This design was run with a modified .lib file in place of the original IHP SG13G2 PDK's. Gate delays, capacitances and power were changed (see the excerpt below), so these are not the results of the original IHP SG13G2. The PDK's .lef, .gds and wire RC files are unchanged.

===== src/rtl/tue_apb_seq_if.sv =====
// Descriptor handshake, response and APB master signal bundle for tue_apb_seq.
// The master modport is the sequencer's view; slave is the environment's view.
interface tue_apb_seq_if #(
    parameter int unsigned KEY_W = 512
);
    logic             desc_valid;
    logic             desc_ready;
    logic [1:0]       desc_cmd;
    logic [4:0]       desc_stage;
    logic [15:0]      desc_table_id;
    logic [KEY_W-1:0] desc_key;
    logic [KEY_W-1:0] desc_mask;
    logic [15:0]      desc_action_id;
    logic [95:0]      desc_action_params;
    logic             rsp_valid;
    logic             rsp_err;
    logic             busy;
    logic             m_psel;
    logic             m_penable;
    logic             m_pwrite;
    logic [11:0]      m_paddr;
    logic [31:0]      m_pwdata;
    logic [31:0]      m_prdata;
    logic             m_pready;
    logic             m_pslverr;

    modport master (
        input  desc_valid, desc_cmd, desc_stage, desc_table_id, desc_key, desc_mask,
        input  desc_action_id, desc_action_params, m_prdata, m_pready, m_pslverr,
        output desc_ready, rsp_valid, rsp_err, busy,
        output m_psel, m_penable, m_pwrite, m_paddr, m_pwdata
    );

    modport slave (
        output desc_valid, desc_cmd, desc_stage, desc_table_id, desc_key, desc_mask,
        output desc_action_id, desc_action_params, m_prdata, m_pready, m_pslverr,
        input  desc_ready, rsp_valid, rsp_err, busy,
        input  m_psel, m_penable, m_pwrite, m_paddr, m_pwdata
    );
endinterface


===== src/rtl/tue_apb_seq.sv =====
// APB master that writes one TUE table-entry descriptor into the register file,
// commits it, polls STATUS until done and returns a one-cycle response.
module tue_apb_seq #(
    parameter int unsigned KEY_W        = 512,
    parameter int unsigned POLL_TIMEOUT = 1024
) (
    input logic           clk_ctrl,
    input logic           rst_ctrl,
    tue_apb_seq_if.master bus
);
    localparam logic [11:0] TueRegCmd      = 12'h000;
    localparam logic [11:0] TueRegTableId  = 12'h004;
    localparam logic [11:0] TueRegStage    = 12'h008;
    localparam logic [11:0] TueRegActionId = 12'h00C;
    localparam logic [11:0] TueRegActionP0 = 12'h010;
    localparam logic [11:0] TueRegCommit   = 12'h01C;
    localparam logic [11:0] TueRegStatus   = 12'h020;
    localparam logic [11:0] TueRegKey0     = 12'h100;
    localparam logic [11:0] TueRegMask0    = 12'h200;

    localparam int unsigned NumWords  = KEY_W / 32;
    localparam int unsigned KeyFirst  = 3;
    localparam int unsigned MaskFirst = KeyFirst + NumWords;
    localparam int unsigned ActFirst  = MaskFirst + NumWords;
    localparam int unsigned NumWrites = ActFirst + 5;
    localparam int unsigned IdxW      = $clog2(NumWrites);
    localparam int unsigned TmoW      = $clog2(POLL_TIMEOUT + 1);
    localparam logic [IdxW-1:0] LastIdx = IdxW'(NumWrites - 1);
    localparam logic [TmoW-1:0] TmoMax  = TmoW'(POLL_TIMEOUT);

    typedef enum logic [2:0] {StIdle, StWrite, StPollBusy, StPollIdle, StResp} state_e;

    state_e           state_q;
    logic [4:0]       stage_q;
    logic [15:0]      table_id_q;
    logic [15:0]      action_id_q;
    logic [KEY_W-1:0] key_q;
    logic [KEY_W-1:0] mask_q;
    logic [95:0]      params_q;
    logic [IdxW-1:0]  widx_q;
    logic [TmoW-1:0]  tcnt_q;
    logic             psel_q;
    logic             penable_q;
    logic             pwrite_q;
    logic [11:0]      paddr_q;
    logic [31:0]      pwdata_q;
    logic             rsp_valid_q;
    logic             rsp_err_q;

    logic [IdxW-1:0]  nidx;
    int unsigned      ni;
    logic [11:0]      nxt_addr;
    logic [31:0]      nxt_data;
    logic             xfer_done;
    logic             st_done;
    logic             st_err;
    logic             st_active;

    // Address/data of the write that follows the current one; widx 0 is loaded at accept.
    always_comb begin
        nidx     = widx_q + IdxW'(1);
        ni       = 32'(nidx);
        nxt_addr = TueRegCommit;
        nxt_data = 32'h1;
        if (ni == 1) begin
            nxt_addr = TueRegTableId;
            nxt_data = {16'b0, table_id_q};
        end else if (ni == 2) begin
            nxt_addr = TueRegStage;
            nxt_data = {27'b0, stage_q};
        end else if (ni < MaskFirst) begin
            nxt_addr = TueRegKey0 + 12'(4 * (ni - KeyFirst));
            nxt_data = 32'(key_q >> (32 * (ni - KeyFirst)));
        end else if (ni < ActFirst) begin
            nxt_addr = TueRegMask0 + 12'(4 * (ni - MaskFirst));
            nxt_data = 32'(mask_q >> (32 * (ni - MaskFirst)));
        end else if (ni == ActFirst) begin
            nxt_addr = TueRegActionId;
            nxt_data = {16'b0, action_id_q};
        end else if (ni < NumWrites - 1) begin
            nxt_addr = TueRegActionP0 + 12'(4 * (ni - ActFirst - 1));
            nxt_data = 32'(params_q >> (32 * (ni - ActFirst - 1)));
        end
    end

    always_comb begin
        xfer_done = psel_q && penable_q && bus.m_pready;
        st_done   = (bus.m_prdata == 32'd0);
        st_err    = (bus.m_prdata == 32'd3);
        st_active = (bus.m_prdata == 32'd1) || (bus.m_prdata == 32'd2);
    end

    always_ff @(posedge clk_ctrl or posedge rst_ctrl) begin
        if (rst_ctrl) begin
            state_q     <= StIdle;
            stage_q     <= '0;
            table_id_q  <= '0;
            action_id_q <= '0;
            key_q       <= '0;
            mask_q      <= '0;
            params_q    <= '0;
            widx_q      <= '0;
            tcnt_q      <= '0;
            psel_q      <= 1'b0;
            penable_q   <= 1'b0;
            pwrite_q    <= 1'b0;
            paddr_q     <= '0;
            pwdata_q    <= '0;
            rsp_valid_q <= 1'b0;
            rsp_err_q   <= 1'b0;
        end else begin
            rsp_valid_q <= 1'b0;
            rsp_err_q   <= 1'b0;
            unique case (state_q)
                StIdle: begin
                    if (bus.desc_valid) begin
                        stage_q     <= bus.desc_stage;
                        table_id_q  <= bus.desc_table_id;
                        action_id_q <= bus.desc_action_id;
                        key_q       <= bus.desc_key;
                        mask_q      <= bus.desc_mask;
                        params_q    <= bus.desc_action_params;
                        widx_q      <= '0;
                        psel_q      <= 1'b1;
                        penable_q   <= 1'b0;
                        pwrite_q    <= 1'b1;
                        paddr_q     <= TueRegCmd;
                        pwdata_q    <= {30'b0, bus.desc_cmd};
                        state_q     <= StWrite;
                    end
                end
                StWrite: begin
                    if (!penable_q) begin
                        penable_q <= 1'b1;
                    end else if (xfer_done) begin
                        penable_q <= 1'b0;
                        if (bus.m_pslverr) begin
                            psel_q      <= 1'b0;
                            rsp_valid_q <= 1'b1;
                            rsp_err_q   <= 1'b1;
                            state_q     <= StResp;
                        end else if (widx_q == LastIdx) begin
                            pwrite_q <= 1'b0;
                            paddr_q  <= TueRegStatus;
                            pwdata_q <= '0;
                            tcnt_q   <= '0;
                            state_q  <= StPollBusy;
                        end else begin
                            widx_q   <= nidx;
                            paddr_q  <= nxt_addr;
                            pwdata_q <= nxt_data;
                        end
                    end
                end
                StPollBusy, StPollIdle: begin
                    if (tcnt_q != TmoMax) begin
                        tcnt_q <= tcnt_q + TmoW'(1);
                    end
                    // A timeout is only acted on at a transfer boundary so APB stays legal.
                    if (!penable_q) begin
                        penable_q <= 1'b1;
                    end else if (xfer_done) begin
                        penable_q <= 1'b0;
                        if (bus.m_pslverr || (tcnt_q == TmoMax) || st_err) begin
                            psel_q      <= 1'b0;
                            rsp_valid_q <= 1'b1;
                            rsp_err_q   <= 1'b1;
                            state_q     <= StResp;
                        end else if ((state_q == StPollBusy) && st_active) begin
                            state_q <= StPollIdle;
                        end else if ((state_q == StPollIdle) && st_done) begin
                            psel_q      <= 1'b0;
                            rsp_valid_q <= 1'b1;
                            state_q     <= StResp;
                        end
                    end
                end
                StResp: begin
                    state_q <= StIdle;
                end
                default: begin
                    state_q <= StIdle;
                end
            endcase
        end
    end

    assign bus.desc_ready = (state_q == StIdle) && !rst_ctrl;
    assign bus.busy       = (state_q != StIdle);
    assign bus.rsp_valid  = rsp_valid_q;
    assign bus.rsp_err    = rsp_err_q;
    assign bus.m_psel     = psel_q;
    assign bus.m_penable  = penable_q;
    assign bus.m_pwrite   = pwrite_q;
    assign bus.m_paddr    = paddr_q;
    assign bus.m_pwdata   = pwdata_q;
endmodule


===== src/flat_wrapper.sv =====
// flat-port wrapper written by rule: the top's interface ports become plain ports
module tue_apb_seq_flat 
#(
    parameter int unsigned KEY_W        = 512,
    parameter int unsigned POLL_TIMEOUT = 1024
)
  (clk_ctrl, rst_ctrl, bus_desc_valid, bus_desc_cmd, bus_desc_stage, bus_desc_table_id, bus_desc_key, bus_desc_mask, bus_desc_action_id, bus_desc_action_params, bus_m_prdata, bus_m_pready, bus_m_pslverr, bus_desc_ready, bus_rsp_valid, bus_rsp_err, bus_busy, bus_m_psel, bus_m_penable, bus_m_pwrite, bus_m_paddr, bus_m_pwdata);
  tue_apb_seq_if #(.KEY_W(KEY_W)) bus_i ();
  input logic clk_ctrl;
  input logic rst_ctrl;
  input wire logic [$bits(bus_i.desc_valid)-1:0] bus_desc_valid;
  input wire logic [$bits(bus_i.desc_cmd)-1:0] bus_desc_cmd;
  input wire logic [$bits(bus_i.desc_stage)-1:0] bus_desc_stage;
  input wire logic [$bits(bus_i.desc_table_id)-1:0] bus_desc_table_id;
  input wire logic [$bits(bus_i.desc_key)-1:0] bus_desc_key;
  input wire logic [$bits(bus_i.desc_mask)-1:0] bus_desc_mask;
  input wire logic [$bits(bus_i.desc_action_id)-1:0] bus_desc_action_id;
  input wire logic [$bits(bus_i.desc_action_params)-1:0] bus_desc_action_params;
  input wire logic [$bits(bus_i.m_prdata)-1:0] bus_m_prdata;
  input wire logic [$bits(bus_i.m_pready)-1:0] bus_m_pready;
  input wire logic [$bits(bus_i.m_pslverr)-1:0] bus_m_pslverr;
  output wire logic [$bits(bus_i.desc_ready)-1:0] bus_desc_ready;
  output wire logic [$bits(bus_i.rsp_valid)-1:0] bus_rsp_valid;
  output wire logic [$bits(bus_i.rsp_err)-1:0] bus_rsp_err;
  output wire logic [$bits(bus_i.busy)-1:0] bus_busy;
  output wire logic [$bits(bus_i.m_psel)-1:0] bus_m_psel;
  output wire logic [$bits(bus_i.m_penable)-1:0] bus_m_penable;
  output wire logic [$bits(bus_i.m_pwrite)-1:0] bus_m_pwrite;
  output wire logic [$bits(bus_i.m_paddr)-1:0] bus_m_paddr;
  output wire logic [$bits(bus_i.m_pwdata)-1:0] bus_m_pwdata;
  assign bus_i.desc_valid = bus_desc_valid;
  assign bus_i.desc_cmd = bus_desc_cmd;
  assign bus_i.desc_stage = bus_desc_stage;
  assign bus_i.desc_table_id = bus_desc_table_id;
  assign bus_i.desc_key = bus_desc_key;
  assign bus_i.desc_mask = bus_desc_mask;
  assign bus_i.desc_action_id = bus_desc_action_id;
  assign bus_i.desc_action_params = bus_desc_action_params;
  assign bus_i.m_prdata = bus_m_prdata;
  assign bus_i.m_pready = bus_m_pready;
  assign bus_i.m_pslverr = bus_m_pslverr;
  assign bus_desc_ready = bus_i.desc_ready;
  assign bus_rsp_valid = bus_i.rsp_valid;
  assign bus_rsp_err = bus_i.rsp_err;
  assign bus_busy = bus_i.busy;
  assign bus_m_psel = bus_i.m_psel;
  assign bus_m_penable = bus_i.m_penable;
  assign bus_m_pwrite = bus_i.m_pwrite;
  assign bus_m_paddr = bus_i.m_paddr;
  assign bus_m_pwdata = bus_i.m_pwdata;
  tue_apb_seq #(.KEY_W(KEY_W), .POLL_TIMEOUT(POLL_TIMEOUT)) u_core (.clk_ctrl(clk_ctrl), .rst_ctrl(rst_ctrl), .bus(bus_i));
endmodule

===== config.mk =====
export PLATFORM = ihp-sg13g2
export DESIGN_NAME = tue_apb_seq_flat
export DESIGN_NICKNAME = d
export VERILOG_FILES = /design/src/rtl/tue_apb_seq_if.sv /design/src/rtl/tue_apb_seq.sv /design/src/flat_wrapper.sv
export SDC_FILE = /design/constraint.sdc
export NUM_CORES = 2
export LEC_CHECK = 0
export BUFFER_PORTS_ARGS = -buffer_cell sg13g2_buf_2
export CAP_MARGIN = 20
export CELL_PAD_IN_SITES_DETAIL_PLACEMENT = 0
export CELL_PAD_IN_SITES_GLOBAL_PLACEMENT = 1
export CORE_MARGIN = 25
export CORE_UTILIZATION = 47
export DETAILED_ROUTE_END_ITERATION = 7
export LIB_FILES = /design/modified/sg13g2_stdcell_typ_1p20V_25C.lib
export PLACE_DENSITY = 0.86
export SLEW_MARGIN = 15
export SYNTH_ARGS = -nofsm -noshare
export SYNTH_HDL_FRONTEND = slang
export SYNTH_SLANG_ARGS = --single-unit

===== constraint.sdc =====
create_clock -name clk_ctrl -period 29.2 [get_ports clk_ctrl]
set_input_delay 2.92 -clock clk_ctrl [delete_from_list [all_inputs] [get_ports clk_ctrl]]
set_output_delay 2.92 -clock clk_ctrl [all_outputs]
set_load 0.1 [all_outputs]

===== ihp-sg13g2_excerpts/config.mk =====
# From ihp-sg13g2/config.mk (excerpt)
# A value set with ?= is a default, which the design's own settings replace.
export DONT_USE_CELLS += \
sg13g2_lgcp_1 \
sg13g2_sighold \
sg13g2_slgcp_1 \
sg13g2_dfrbp_2
export CORE_MARGIN ?= 17.5
export PLACE_DENSITY ?= 0.65
export MIN_ROUTING_LAYER    ?= Metal2
export MAX_ROUTING_LAYER    ?= Metal5

===== ihp-sg13g2_excerpts/tech.lef =====
# From ihp-sg13g2/lef/sg13g2_tech.lef (excerpt)
LAYER Metal2
  TYPE ROUTING ;
  DIRECTION VERTICAL ;
  PITCH 0.48 ;
  WIDTH 0.20 ;
END Metal2
LAYER Metal3
  TYPE ROUTING ;
  DIRECTION HORIZONTAL ;
  PITCH 0.42 ;
  WIDTH 0.20 ;
END Metal3
LAYER Metal4
  TYPE ROUTING ;
  DIRECTION VERTICAL ;
  PITCH 0.48 ;
  WIDTH 0.20 ;
END Metal4
LAYER Metal5
  TYPE ROUTING ;
  DIRECTION HORIZONTAL ;
  PITCH 0.42 ;
  WIDTH 0.20 ;
END Metal5
# From ihp-sg13g2/lef/sg13g2_stdcell.lef (excerpt)
SITE CoreSite
  CLASS CORE ;
  SIZE 0.48 BY 3.78 ;
END CoreSite

===== ihp-sg13g2_excerpts/setRC.tcl =====
# From ihp-sg13g2/setRC.tcl (excerpt)
# kohm/um and pF/um, for estimates until the routed wires are extracted.
set_layer_rc -layer Metal2 -resistance 2.53519E-03 -capacitance 1.69121E-04
set_layer_rc -layer Metal3 -resistance 1.54329E-03 -capacitance 1.82832E-04
set_layer_rc -layer Metal4 -resistance 6.31424E-04 -capacitance 1.66454E-04
set_layer_rc -layer Metal5 -resistance 6.84051E-04 -capacitance 8.57431E-05
set_wire_rc -signal -resistance 2.07259E-03 -capacitance 1.73072E-04
set_wire_rc -clock -resistance 2.48603E-03 -capacitance 1.44812E-04

===== ihp-sg13g2_excerpts/modified/cells.lib =====
/* modified .lib (not the original values) */
/* An excerpt, not the whole library; the values are the modified ones that the flow read. It holds,
   for a selection of cell families, the type with the most instances after synthesis. Some cells of
   the worst setup path after layout are included. Delay tables are given for some arcs of that
   path, cut to the rows and columns near its slews and loads. Of an arc's conditions, only those
   that set its delay on the path are kept. Further tables are examples, with their first few index
   points only. Everything else is left out. */
/* /design/modified/sg13g2_stdcell_typ_1p20V_25C.lib (modified) */
library (sg13g2_stdcell_typ_1p20V_25C) {
  delay_model : table_lookup;
  capacitive_load_unit (1,pf);
  leakage_power_unit : "1pW";
  time_unit : "1ns";
  voltage_unit : "1V";
  input_threshold_pct_fall : 50;
  input_threshold_pct_rise : 50;
  nom_voltage : 1.2;
  output_threshold_pct_fall : 50;
  output_threshold_pct_rise : 50;
  slew_lower_threshold_pct_fall : 20;
  slew_lower_threshold_pct_rise : 20;
  slew_upper_threshold_pct_fall : 80;
  slew_upper_threshold_pct_rise : 80;
  power_lut_template (POWER_7x7ds1) {
    variable_1 : input_transition_time;
    variable_2 : total_output_net_capacitance;
  }
  lu_table_template (TIMING_DELAY_7x7ds1) {
    variable_1 : input_net_transition;
    variable_2 : total_output_net_capacitance;
  }
  power_lut_template (passive_POWER_7x1ds1) {
    variable_1 : input_transition_time;
  }
  cell (sg13g2_a22oi_1) {
    area : 10.8486;
    cell_leakage_power : 83.319;
    pin (Y) {
      direction : "output";
      function : "!((A1*A2)+(B1*B2))";
      timing () {
        related_pin : "A1";
        timing_sense : negative_unate;
        timing_type : combinational;
        cell_rise (TIMING_DELAY_7x7ds1) {
          index_1 ("0.0186, 0.0966");
          index_2 ("0.001, 0.0234");
          values ( \
            "0.0746239, 0.256059", \
            "0.113199, 0.302021" \
          );
        }
      }
      internal_power () {
        related_pin : "B2";
        rise_power (POWER_7x7ds1) {
          index_1 ("0.0186, 0.0966");
          index_2 ("0.001, 0.0234");
          values ( \
            "0.00191554, 0.00209642", \
            "0.00171952, 0.00192904" \
          );
        }
      }
    }
    pin (A1) {
      direction : "input";
      capacitance : 0.00297947;
    }
    pin (A2) {
      direction : "input";
      capacitance : 0.00297186;
    }
    pin (B1) {
      direction : "input";
      capacitance : 0.00291636;
    }
    pin (B2) {
      direction : "input";
      capacitance : 0.00289477;
    }
  }
  cell (sg13g2_and2_1) {
    area : 9.072;
    cell_leakage_power : 116.969;
    pin (X) {
      direction : "output";
      function : "(A*B)";
      timing () {
        related_pin : "A";
        timing_sense : positive_unate;
        timing_type : combinational;
        cell_rise (TIMING_DELAY_7x7ds1) {
          index_1 ("0.0186, 0.0966");
          index_2 ("0.001, 0.0234, 0.039");
          values ( \
            "0.0543639, 0.110767, 0.146604", \
            "0.0807595, 0.137961, 0.173735" \
          );
        }
      }
    }
    pin (A) {
      direction : "input";
      capacitance : 0.00165266;
    }
    pin (B) {
      direction : "input";
      capacitance : 0.00164848;
    }
  }
  cell (sg13g2_buf_1) {
    area : 7.2576;
    pin (X) {
      direction : "output";
      function : "A";
      timing () {
        related_pin : "A";
        timing_sense : positive_unate;
        timing_type : combinational;
        cell_rise (TIMING_DELAY_7x7ds1) {
          index_1 ("0.0186, 0.0966, 0.174, 0.3294");
          index_2 ("0.0234, 0.039, 0.0648");
          values ( \
            "0.170666, 0.235159, 0.341612", \
            "0.220857, 0.285455, 0.391741", \
            "0.252753, 0.317228, 0.423693", \
            "0.300002, 0.364355, 0.47034" \
          );
        }
      }
    }
    pin (A) {
      direction : "input";
      capacitance : 0.00181071;
    }
  }
  cell (sg13g2_buf_2) {
    area : 9.072;
    cell_leakage_power : 179.73;
    pin (X) {
      direction : "output";
      function : "A";
    }
    pin (A) {
      direction : "input";
      capacitance : 0.00209541;
    }
  }
  cell (sg13g2_dfrbpq_1) {
    area : 48.9888;
    cell_leakage_power : 321.625;
    pin (Q) {
      direction : "output";
      function : "IQ";
      timing () {
        related_pin : "CLK";
        timing_sense : non_unate;
        timing_type : rising_edge;
        cell_rise (TIMING_DELAY_7x7ds1) {
          index_1 ("0.0186, 0.0966");
          index_2 ("0.001, 0.0234");
          values ( \
            "0.135991, 0.192754", \
            "0.168678, 0.225941" \
          );
        }
      }
    }
    pin (CLK) {
      direction : "input";
      capacitance : 0.00238192;
      internal_power () {
        rise_power (passive_POWER_7x1ds1) {
          index_1 ("0.0186, 0.0966, 0.174");
          values ( \
            "0.00695948, 0.00671611, 0.00673275" \
          );
        }
      }
    }
    pin (D) {
      direction : "input";
      capacitance : 0.00122087;
    }
    pin (RESET_B) {
      direction : "input";
      capacitance : 0.00437453;
    }
    ff (IQ,IQN) {
      clear : "RESET_B'";
      clocked_on : "CLK";
      next_state : "D";
    }
  }
  cell (sg13g2_inv_1) {
    area : 5.4432;
    cell_leakage_power : 42.8422;
    pin (Y) {
      direction : "output";
      function : "!(A)";
      timing () {
        related_pin : "A";
        timing_sense : negative_unate;
        timing_type : combinational;
        cell_rise (TIMING_DELAY_7x7ds1) {
          index_1 ("0.0186, 0.0966, 0.174");
          index_2 ("0.001, 0.0234, 0.039");
          values ( \
            "0.0263228, 0.108668, 0.164015", \
            "0.0509868, 0.163045, 0.220598", \
            "0.0633079, 0.206118, 0.270383" \
          );
        }
      }
    }
    pin (A) {
      direction : "input";
      capacitance : 0.00232263;
    }
  }
  cell (sg13g2_mux2_1) {
    area : 18.144;
    cell_leakage_power : 172.437;
    pin (X) {
      direction : "output";
      function : "(!S*A0)+(S*A1)";
      timing () {
        related_pin : "S";
        timing_sense : negative_unate;
        timing_type : combinational;
        when : "(A0 * !A1)";
        cell_fall (TIMING_DELAY_7x7ds1) {
          index_1 ("0.0966, 0.174, 0.3294");
          index_2 ("0.001, 0.0234");
          values ( \
            "0.141033, 0.195158", \
            "0.158478, 0.212505", \
            "0.183501, 0.237606" \
          );
        }
      }
      internal_power () {
        related_pin : "S";
        rise_power (POWER_7x7ds1) {
          index_1 ("0.0186, 0.0966, 0.174");
          index_2 ("0.001, 0.0234");
          values ( \
            "0.00807833, 0.00841706", \
            "0.00799703, 0.00831859", \
            "0.00796926, 0.00822781" \
          );
        }
      }
    }
    pin (A0) {
      direction : "input";
      capacitance : 0.0020298;
    }
    pin (A1) {
      direction : "input";
      capacitance : 0.00210577;
    }
    pin (S) {
      direction : "input";
      capacitance : 0.00368673;
    }
  }
  cell (sg13g2_nand2_1) {
    area : 7.2576;
    cell_leakage_power : 85.3079;
    pin (Y) {
      direction : "output";
      function : "!(A*B)";
    }
    pin (A) {
      direction : "input";
      capacitance : 0.00213559;
    }
    pin (B) {
      direction : "input";
      capacitance : 0.00220381;
    }
  }
  cell (sg13g2_nand2b_1) {
    area : 9.072;
    pin (Y) {
      direction : "output";
      function : "!(!A_N*B)";
      timing () {
        related_pin : "B";
        timing_sense : negative_unate;
        timing_type : combinational;
        cell_fall (TIMING_DELAY_7x7ds1) {
          index_1 ("0.0186, 0.0966");
          index_2 ("0.001, 0.0234, 0.039");
          values ( \
            "0.0503477, 0.176233, 0.261294", \
            "0.0813549, 0.223395, 0.309687" \
          );
        }
      }
    }
    pin (A_N) {
      direction : "input";
      capacitance : 0.00165921;
    }
    pin (B) {
      direction : "input";
      capacitance : 0.00223877;
    }
  }
  cell (sg13g2_nor2_1) {
    area : 7.2576;
    cell_leakage_power : 73.8019;
    pin (Y) {
      direction : "output";
      function : "!(A+B)";
    }
    pin (A) {
      direction : "input";
      capacitance : 0.00237173;
    }
    pin (B) {
      direction : "input";
      capacitance : 0.00227687;
    }
  }
  cell (sg13g2_nor3_1) {
    area : 9.072;
    pin (Y) {
      direction : "output";
      function : "!(A+B+C)";
      timing () {
        related_pin : "C";
        timing_sense : negative_unate;
        timing_type : combinational;
        cell_rise (TIMING_DELAY_7x7ds1) {
          index_1 ("0.0186, 0.0966");
          index_2 ("0.001, 0.0234");
          values ( \
            "0.0753089, 0.350587", \
            "0.109501, 0.390888" \
          );
        }
      }
    }
    pin (A) {
      direction : "input";
      capacitance : 0.00234856;
    }
    pin (B) {
      direction : "input";
      capacitance : 0.00235736;
    }
    pin (C) {
      direction : "input";
      capacitance : 0.00226103;
    }
  }
  cell (sg13g2_o21ai_1) {
    area : 9.072;
    cell_leakage_power : 106.378;
    pin (Y) {
      direction : "output";
      function : "!((A1+A2)*B1)";
      timing () {
        related_pin : "A1";
        timing_sense : negative_unate;
        timing_type : combinational;
        cell_rise (TIMING_DELAY_7x7ds1) {
          index_1 ("0.0186, 0.0966, 0.174");
          index_2 ("0.001, 0.0234");
          values ( \
            "0.0808782, 0.270589", \
            "0.115371, 0.309799", \
            "0.1378, 0.343356" \
          );
        }
      }
    }
    pin (A1) {
      direction : "input";
      capacitance : 0.00252866;
    }
    pin (A2) {
      direction : "input";
      capacitance : 0.00250545;
    }
    pin (B1) {
      direction : "input";
      capacitance : 0.00240722;
    }
  }
  cell (sg13g2_or2_1) {
    area : 9.072;
    cell_leakage_power : 72.3838;
    pin (X) {
      direction : "output";
      function : "(A+B)";
      timing () {
        related_pin : "A";
        timing_sense : positive_unate;
        timing_type : combinational;
        cell_rise (TIMING_DELAY_7x7ds1) {
          index_1 ("0.0186, 0.0966");
          index_2 ("0.001, 0.0234");
          values ( \
            "0.049039, 0.106437", \
            "0.0813714, 0.139224" \
          );
        }
      }
    }
    pin (A) {
      direction : "input";
      capacitance : 0.00165406;
    }
    pin (B) {
      direction : "input";
      capacitance : 0.00153907;
    }
  }
  cell (sg13g2_tielo) {
    area : 7.2576;
    cell_leakage_power : 35.8658;
    pin (L_LO) {
      direction : "output";
      function : "0";
    }
  }
  cell (sg13g2_xnor2_1) {
    area : 14.5152;
    cell_leakage_power : 167.5;
    pin (Y) {
      direction : "output";
      function : "!(A^B)";
      timing () {
        related_pin : "A";
        timing_sense : non_unate;
        timing_type : combinational;
        cell_rise (TIMING_DELAY_7x7ds1) {
          index_1 ("0.0186, 0.0966");
          index_2 ("0.001, 0.0234, 0.039");
          values ( \
            "0.0538521, 0.184551, 0.273584", \
            "0.0811184, 0.216397, 0.30579" \
          );
        }
      }
    }
    pin (A) {
      direction : "input";
      capacitance : 0.00432878;
    }
    pin (B) {
      direction : "input";
      capacitance : 0.003918;
    }
  }
}

Results with the modified .lib:
# Word-level counts from Yosys, hierarchy flattened
# Cells that the tools add are included.
[word_totals]
wordCells = 162
output_inout_bits = 51
inputBits = 1196
ff_bits = 1226
[op_classes]
eq_ne = 26
muxes = 79
reduce_logical = 26
n_addsub = 9
n_shift = 3
order_cmp = 3
[ops]
columns = ["operator", "count"]
rows = [
  ["512-bit by 32-bit right shift with 32-bit output", 2],
  ["32-bit two-way mux", 11],
  ["12-bit two-way mux", 11],
  ["96-bit by 32-bit right shift with 32-bit output", 1],
  ["32-bit by 2-bit equality test with 1-bit output, second input constant", 2],
  ["32-bit one-hot mux with 2 select lines", 1],
  ["11-bit two-way mux", 5],
  ["32-bit by 1-bit equality test with 1-bit output, second input constant", 1],
  ["32-bit zero test", 1],
  ["3-bit two-way mux", 10],
  ["6-bit two-way mux", 5],
  ["1-bit two-way mux", 27],
  ["27-bit by 1-bit subtractor with 27-bit output, second input constant", 1],
  ["12-bit one-hot mux with 2 select lines", 1],
  ["11-bit one-hot mux with 2 select lines", 1],
  ["6-bit AND reduction", 3],
  ["10-bit by 12-bit adder with 12-bit output, first input constant", 1],
  ["5-bit by 12-bit adder with 12-bit output, first input constant", 1],
  ["6-bit equality test, second input constant", 2],
  ["6-bit < comparator, second input constant", 2],
  ["2-bit by 1-bit != test with 1-bit output, second input constant", 6],
  ["6-bit one-hot mux with 2 select lines", 1],
  ["10-bit by 9-bit adder with 11-bit output, first input constant", 1],
  ["11-bit by 1-bit adder with 11-bit output, second input constant", 1],
  ["30 further kinds", 48],
]

# Longest topological paths before layout
[depth]
depth_word = 15
depth_mapped = 12
mapped_depth_nobuf = 7

# Worst setup path before layout
# No wires, ideal clock.
[synth_path]
path_kind = "input port to output port"
startpoint = "in rst_ctrl"
endpoint = "out bus_desc_ready"
t_arrival_ns = 3.749
path_slack_ns = 22.531
path_stages = 1
t_required_ns = 26.280
path_buffers = 0
path_cell_list = "nor2_1"
[synth_via]
elab_chain_len = 2
[synth_lines]
columns = ["element", "line", "rtl"]
rows = [
  ["from (decl)", "flat_wrapper.sv:10", "input logic rst_ctrl;"],
  ["1-bit zero test (no source line)", "-", ""],
  ["1-bit logical AND", "tue_apb_seq.sv:188", "assign bus.desc_ready = (state_q == StIdle) && !rst_ctrl;"],
  ["to (decl)", "flat_wrapper.sv:22", "output wire logic [$bits(bus_i.desc_ready)-1:0] bus_desc_ready;"],
]
# Every way passes these cells.

# Worst setup path after layout
[layout_path]
startpoint = "in bus_desc_valid"
endpoint = "reg u_core.key_q[204]"
[layout_via]
elab_chain_len = 1
[layout_lines]
columns = ["element", "line", "rtl"]
rows = [
  ["from (decl)", "flat_wrapper.sv:11", "input wire logic [$bits(bus_i.desc_valid)-1:0] bus_desc_valid;"],
  ["2-bit AND reduction (no source line)", "-", ""],
  ["to (signal assigned)", "tue_apb_seq.sv:120", "key_q <= bus.desc_key;"],
  ["to (decl)", "tue_apb_seq.sv:37", "logic [KEY_W-1:0] key_q;"],
]
# Every way passes these cells.
# A chain may end at the register's enable or synchronous reset.

# Cells and area after synthesis, for the excerpt's cell types
[synth_cell_usage]
columns = ["cell_type", "count", "total_area_um2"]
rows = [
  ["dfrbpq_1", 1221, 59815.3],
  ["mux2_1", 1219, 22117.5],
  ["o21ai_1", 224, 2032.1],
  ["a22oi_1", 197, 2137.2],
  ["nand2_1", 148, 1074.1],
  ["buf_2", 146, 1324.5],
  ["nor2_1", 79, 573.4],
  ["nand2b_1", 65, 589.7],
  ["nor3_1", 62, 562.5],
  ["buf_1", 32, 232.2],
  ["inv_1", 21, 114.3],
  ["and2_1", 20, 181.4],
  ["or2_1", 14, 127.0],
  ["xnor2_1", 6, 87.1],
  ["tielo", 1, 7.3],
  ["other types (27)", 748, 12626.4],
  ["total", 4203, 103602.1],
]

# Worst setup path after layout, arc by arc
# Loads are pin plus wire capacitance. Wire resistance can move a delay away from a plain table lookup.
[layout_path_start]
path_kind = "input port to flip-flop"
port_arrival_ns = 2.9200
[layout_path_arcs]
columns = ["cell_type", "arc", "edge_in_out", "input_wire_delay_ns", "in_slew_ns", "fanout", "load_pF", "cell_delay_ns"]
rows = [
  ["buf_2", "A->X", "rise->rise", 0.0001, 0.0001, 4, 0.0234, 0.1201],
  ["nand2b_1", "B->Y", "rise->fall", 0.0007, 0.0839, 2, 0.0087, 0.1244],
  ["nor3_1", "C->Y", "fall->rise", 0.0001, 0.0897, 2, 0.0071, 0.1829],
  ["buf_1", "A->X", "rise->rise", 0.0001, 0.1789, 8, 0.0344, 0.2993],
  ["buf_1", "A->X", "rise->rise", 0.0002, 0.2163, 8, 0.0502, 0.3762],
  ["buf_1", "A->X", "rise->rise", 0.0004, 0.3101, 8, 0.0514, 0.4083],
  ["buf_1", "A->X", "rise->rise", 0.0024, 0.3179, 7, 0.0327, 0.3346],
  ["buf_1", "A->X", "rise->rise", 0.0009, 0.2077, 6, 0.0252, 0.2702],
  ["buf_1", "A->X", "rise->rise", 0.0004, 0.1626, 6, 0.0268, 0.2616],
  ["buf_1", "A->X", "rise->rise", 0.0005, 0.1713, 8, 0.0400, 0.3198],
  ["buf_1", "A->X", "rise->rise", 0.0009, 0.2495, 8, 0.0460, 0.3680],
  ["buf_1", "A->X", "rise->rise", 0.0014, 0.2852, 8, 0.0446, 0.3736],
  ["buf_1", "A->X", "rise->rise", 0.0007, 0.2771, 6, 0.0314, 0.3168],
  ["buf_1", "A->X", "rise->rise", 0.0005, 0.1996, 7, 0.0399, 0.3284],
  ["buf_1", "A->X", "rise->rise", 0.0002, 0.2488, 6, 0.0321, 0.3113],
  ["mux2_1", "S->X", "rise->fall", 0.0004, 0.2035, 1, 0.0041, 0.1708],
]
[layout_capture]
t_arrival_ns = 7.4964
t_required_ns = 29.7300
path_slack_ns = 22.2337

Results with the modified .lib:
==> qor.yml <==
run_status: "finished, violations left"
violations: "max-fanout violations"
clk_path_buf_depth: 4
grt_use_metal4: 0.00489
syn_area_sq_um: 104000
fin_nets: 7131
yosys.area.top_type_share: 0.577
drv_fanout: 1
grt_pass1_wl_microns: 441000
die_area_sq_um: 270000
antenna_found_initial: 3
p_comb_frac: 0.284
io_pins: 1247
cts_num_sinks: 1221
power_switching_w: 0.00150
worstMarginPinSlew_ns: 0.937
start_kind: "input port"
gp_congestion: 0.652
drtPass1Iterations: 5
drtAntennaViolNets: 0
crit_required_ns: 29.73
hold_viol_final: 0
viasPerCell: 7.14
postCtsSetupBuffers: 0
rsz0062_at_grt: "false"
num_vias: 42435
multiInputGateArea_sq_um: 38400
rows: 123
filler_cell_count: 10762
core_area_sq_um: 218000
worst_slack_ns: 22.23
cellPowerDensity_nw_per_um2: 43.2
final-seq-area_sq_um: 59800
setup_viol: 0
dieWidth_microns: 520
overflow: 0
placed_cells: 5731
syn_area_per_cell_sq_um: 24.7
crit_top_cell: "buf_1"
drtIter0Drc: 3395
cts_tree: "done"
die_y_microns: 520
p_int_w: 0.00385
worst-path-buf-inv: 13
timing.setup.tns_ns: 0
holdBufCountCts: 0
drive_gt1_frac: 0.250
cts_made_buffers: 202
crit_type: "input port to register"
slew_headroom: 0.626
cts_root_buf: "buf_16"
fin_skew_ns: 0.0198
power_frac_clock: 0.264
place_ws_ns: 21.66
dpl.hpwl_microns: 281000
leakagePower_nw: 4540
finalWirelength_microns: 333000
slowest_stage: "buf_1"
grtUsagemetal3: 0.279
synth-seq-area-share: 0.577
cts-resized-gates: 0
initial_utilization: 0.475
syn_inst: 4203
grt_max_degree: 17
ys_warn_count: 1
timing.fmax_mhz: 144
finalCriticalPeriod_ns: 6.97
min_path_type: "register to register"
syn2layout_area_growth_pct: 19.7
htree_num_levels: 5
finalCritPeriodShare: 0.239
synth-main-ff-cell: "dfrbpq_1"
wl_per_cell_microns: 56.1
num_tap_cells: 0
grt_usage: 0.153
clock_latency_ns: 0.64
switching_share: 0.281
port_buffers: 1242
critPathTopFamily: "buffers and inverters"
final_max_slew_viol_count: 0
synth_cell_types: 42
critical_path_arrival_ns: 7.50
fin_util: 0.569
grt_pass1_vias: 44468
cap_violations: 0
yosys_register_bits: 1221
critPathMaxFanout: 8
use_metal2: 0.327
ir_drop_mv: 0.875
synth.area.top_cells: "dfrbpq_1 (58%), mux2_1 (21%), mux4_1 (3.9%), a22oi_1 (2.1%), o21ai_1 (2.0%)"
drc: 0
end_kind: "register"
seqPwrFrac: 0.452
clk_pin_slew_worst_paths_ns: 0.04
path_cells: "buf_2 -> nand2b_1 -> nor3_1 -> buf_1 -> buf_1 -> buf_1 -> buf_1 -> buf_1 -> buf_1 -> buf_1 -> buf_1 -> buf_1 -> buf_1 -> buf_1 -> buf_1 -> mux2_1"
slowest_delay_ns: 0.41
gr-max-usage-layer: "Metal2"
synth_top_area_cell: "dfrbpq_1"
fin_cells: 5942
p_total_w: 0.00535
[cell usage after synthesis (5+ instances only)]
library cell  number
a21o_1            14
a21oi_1          184
a221oi_1          92
a22oi_1          197
and2_1            20
and3_1            19
and4_1             6
buf_1             32
buf_2            146
buf_4            138
buf_8             67
dfrbpq_1        1221
inv_1             21
mux2_1          1219
mux4_1           106
nand2_1          148
nand2b_1          65
nand3_1           36
nand3b_1          12
nand4_1            8
nor2_1            79
nor2_2            12
nor2b_1           12
nor3_1            62
nor4_1             8
nor4_2             9
o21ai_1          224
or2_1             14
or3_1              5
xnor2_1            6
[through the flow]
| stage | instance area, sq um | hold WS (ns) |
|---|---|---|
| 2_1_floorplan | 104000 | 0.246 |
| 3_3_place_gp | 114000 | 0.255 |
| 3_5_place_dp | 114000 | 0.255 |
| 4_1_cts | 124000 | 0.265 |
| 5_1_grt | 124000 | 0.269 |
| 6_report | 124000 | 0.263 |
[per-layer routing]
metal	vias up	wire, microns
Metal5	-	1560
Metal4	45	12700
Metal3	1441	169000
Metal2	20913	150000
Metal1	20036	-
[layout make-up]
class / instances / area share
sequential: 1221 / 0.482
multi-input combinational: 2570 / 0.309
timing repair buffer: 1911 / 0.130
clock buffer: 210 / 0.0767
inverter: 25 / 0.00119
tie: 4 / 0.000234
antenna: 1 / 0.0000439
[final timing paths]
check | slack [ns] | start | cells after the start | endpoint
worst max-delay path | 22.23 | bus_desc_valid | 16 | u_core.key_q[204]
worst min-delay path | 0.26 | u_core.mask_q[397] | 1 | u_core.mask_q[397]
worst max register to register | 24.49 | u_core.state_q[0] | 15 | u_core.key_q[204]
worst min register to register | 0.26 | u_core.mask_q[397] | 1 | u_core.mask_q[397]
max in group asynchronous | 22.65 | rst_ctrl | 13 | u_core.mask_q[400]
min in group asynchronous | 2.70 | rst_ctrl | 2 | u_core.key_q[504]
[worst register-to-register path, delay by kind of cell (launching register included)]
| kind | cells | stage delay, ns |
|---|---|---|
| buf+inv | 12 | 3.99 |
| simple gates | 2 | 0.31 |
| mux | 1 | 0.17 |
| flops | 1 | 0.15 |
[cell families (layout without fill, tap and decap cells)]
group | Yosys count | after routing | share of synthesized area
other | 1 | 5 | 0.0000701
xor gates and xnor gates | 7 | 7 | 0.000981
and+or+nand+nor | 526 | 526 | 0.0457
DFF | 1221 | 1221 | 0.577
muxes | 1325 | 1325 | 0.252
buffers and inverters | 411 | 2146 | 0.0523
AOI/OAI and AO/OA | 712 | 712 | 0.0711
[power by group through the flow]
stage	registers [W]	clock network [W]	logic (W)
after CTS	0.00241	0.00140	0.00151
after global routing	0.00247	0.00147	0.00163
final	0.00242	0.00142	0.00152
after floorplan	0.00248	0	0.00103
after detailed placement	0.00242	0	0.00149
after global placement	0.00240	0	0.00147
[cells in the final DEF, fill, tap and decap left out, types with 62 or more instances in the layout]
cell      Yosys  layout
a22oi_1     197     197
o21ai_1     224     224
mux2_1     1219    1219
buf_16        3     209
a21oi_1     184     184
nor3_1       62      62
a221oi_1     92      92
nor2_1       79      79
nand2_1     148     148
nand2b_1     65      65
mux4_1      106     106
dfrbpq_1   1221    1221
buf_2       146    1242
buf_1        32     669
[state kept, by name (all words and copies together), names as in the netlist, 5 cells and up]
| name | cells |
|---|---|
| u_core.bus.m_pwdata | 32 |
| u_core.table_id_q | 16 |
| u_core.widx_q | 6 |
| u_core.tcnt_q | 11 |
| u_core.action_id_q | 16 |
| u_core.key_q | 512 |
| u_core.params_q | 96 |
| u_core.bus.m_paddr | 7 |
| u_core.mask_q | 512 |
| u_core.stage_q | 5 |
No activity file was read; power rests on OpenSTA's default activity.
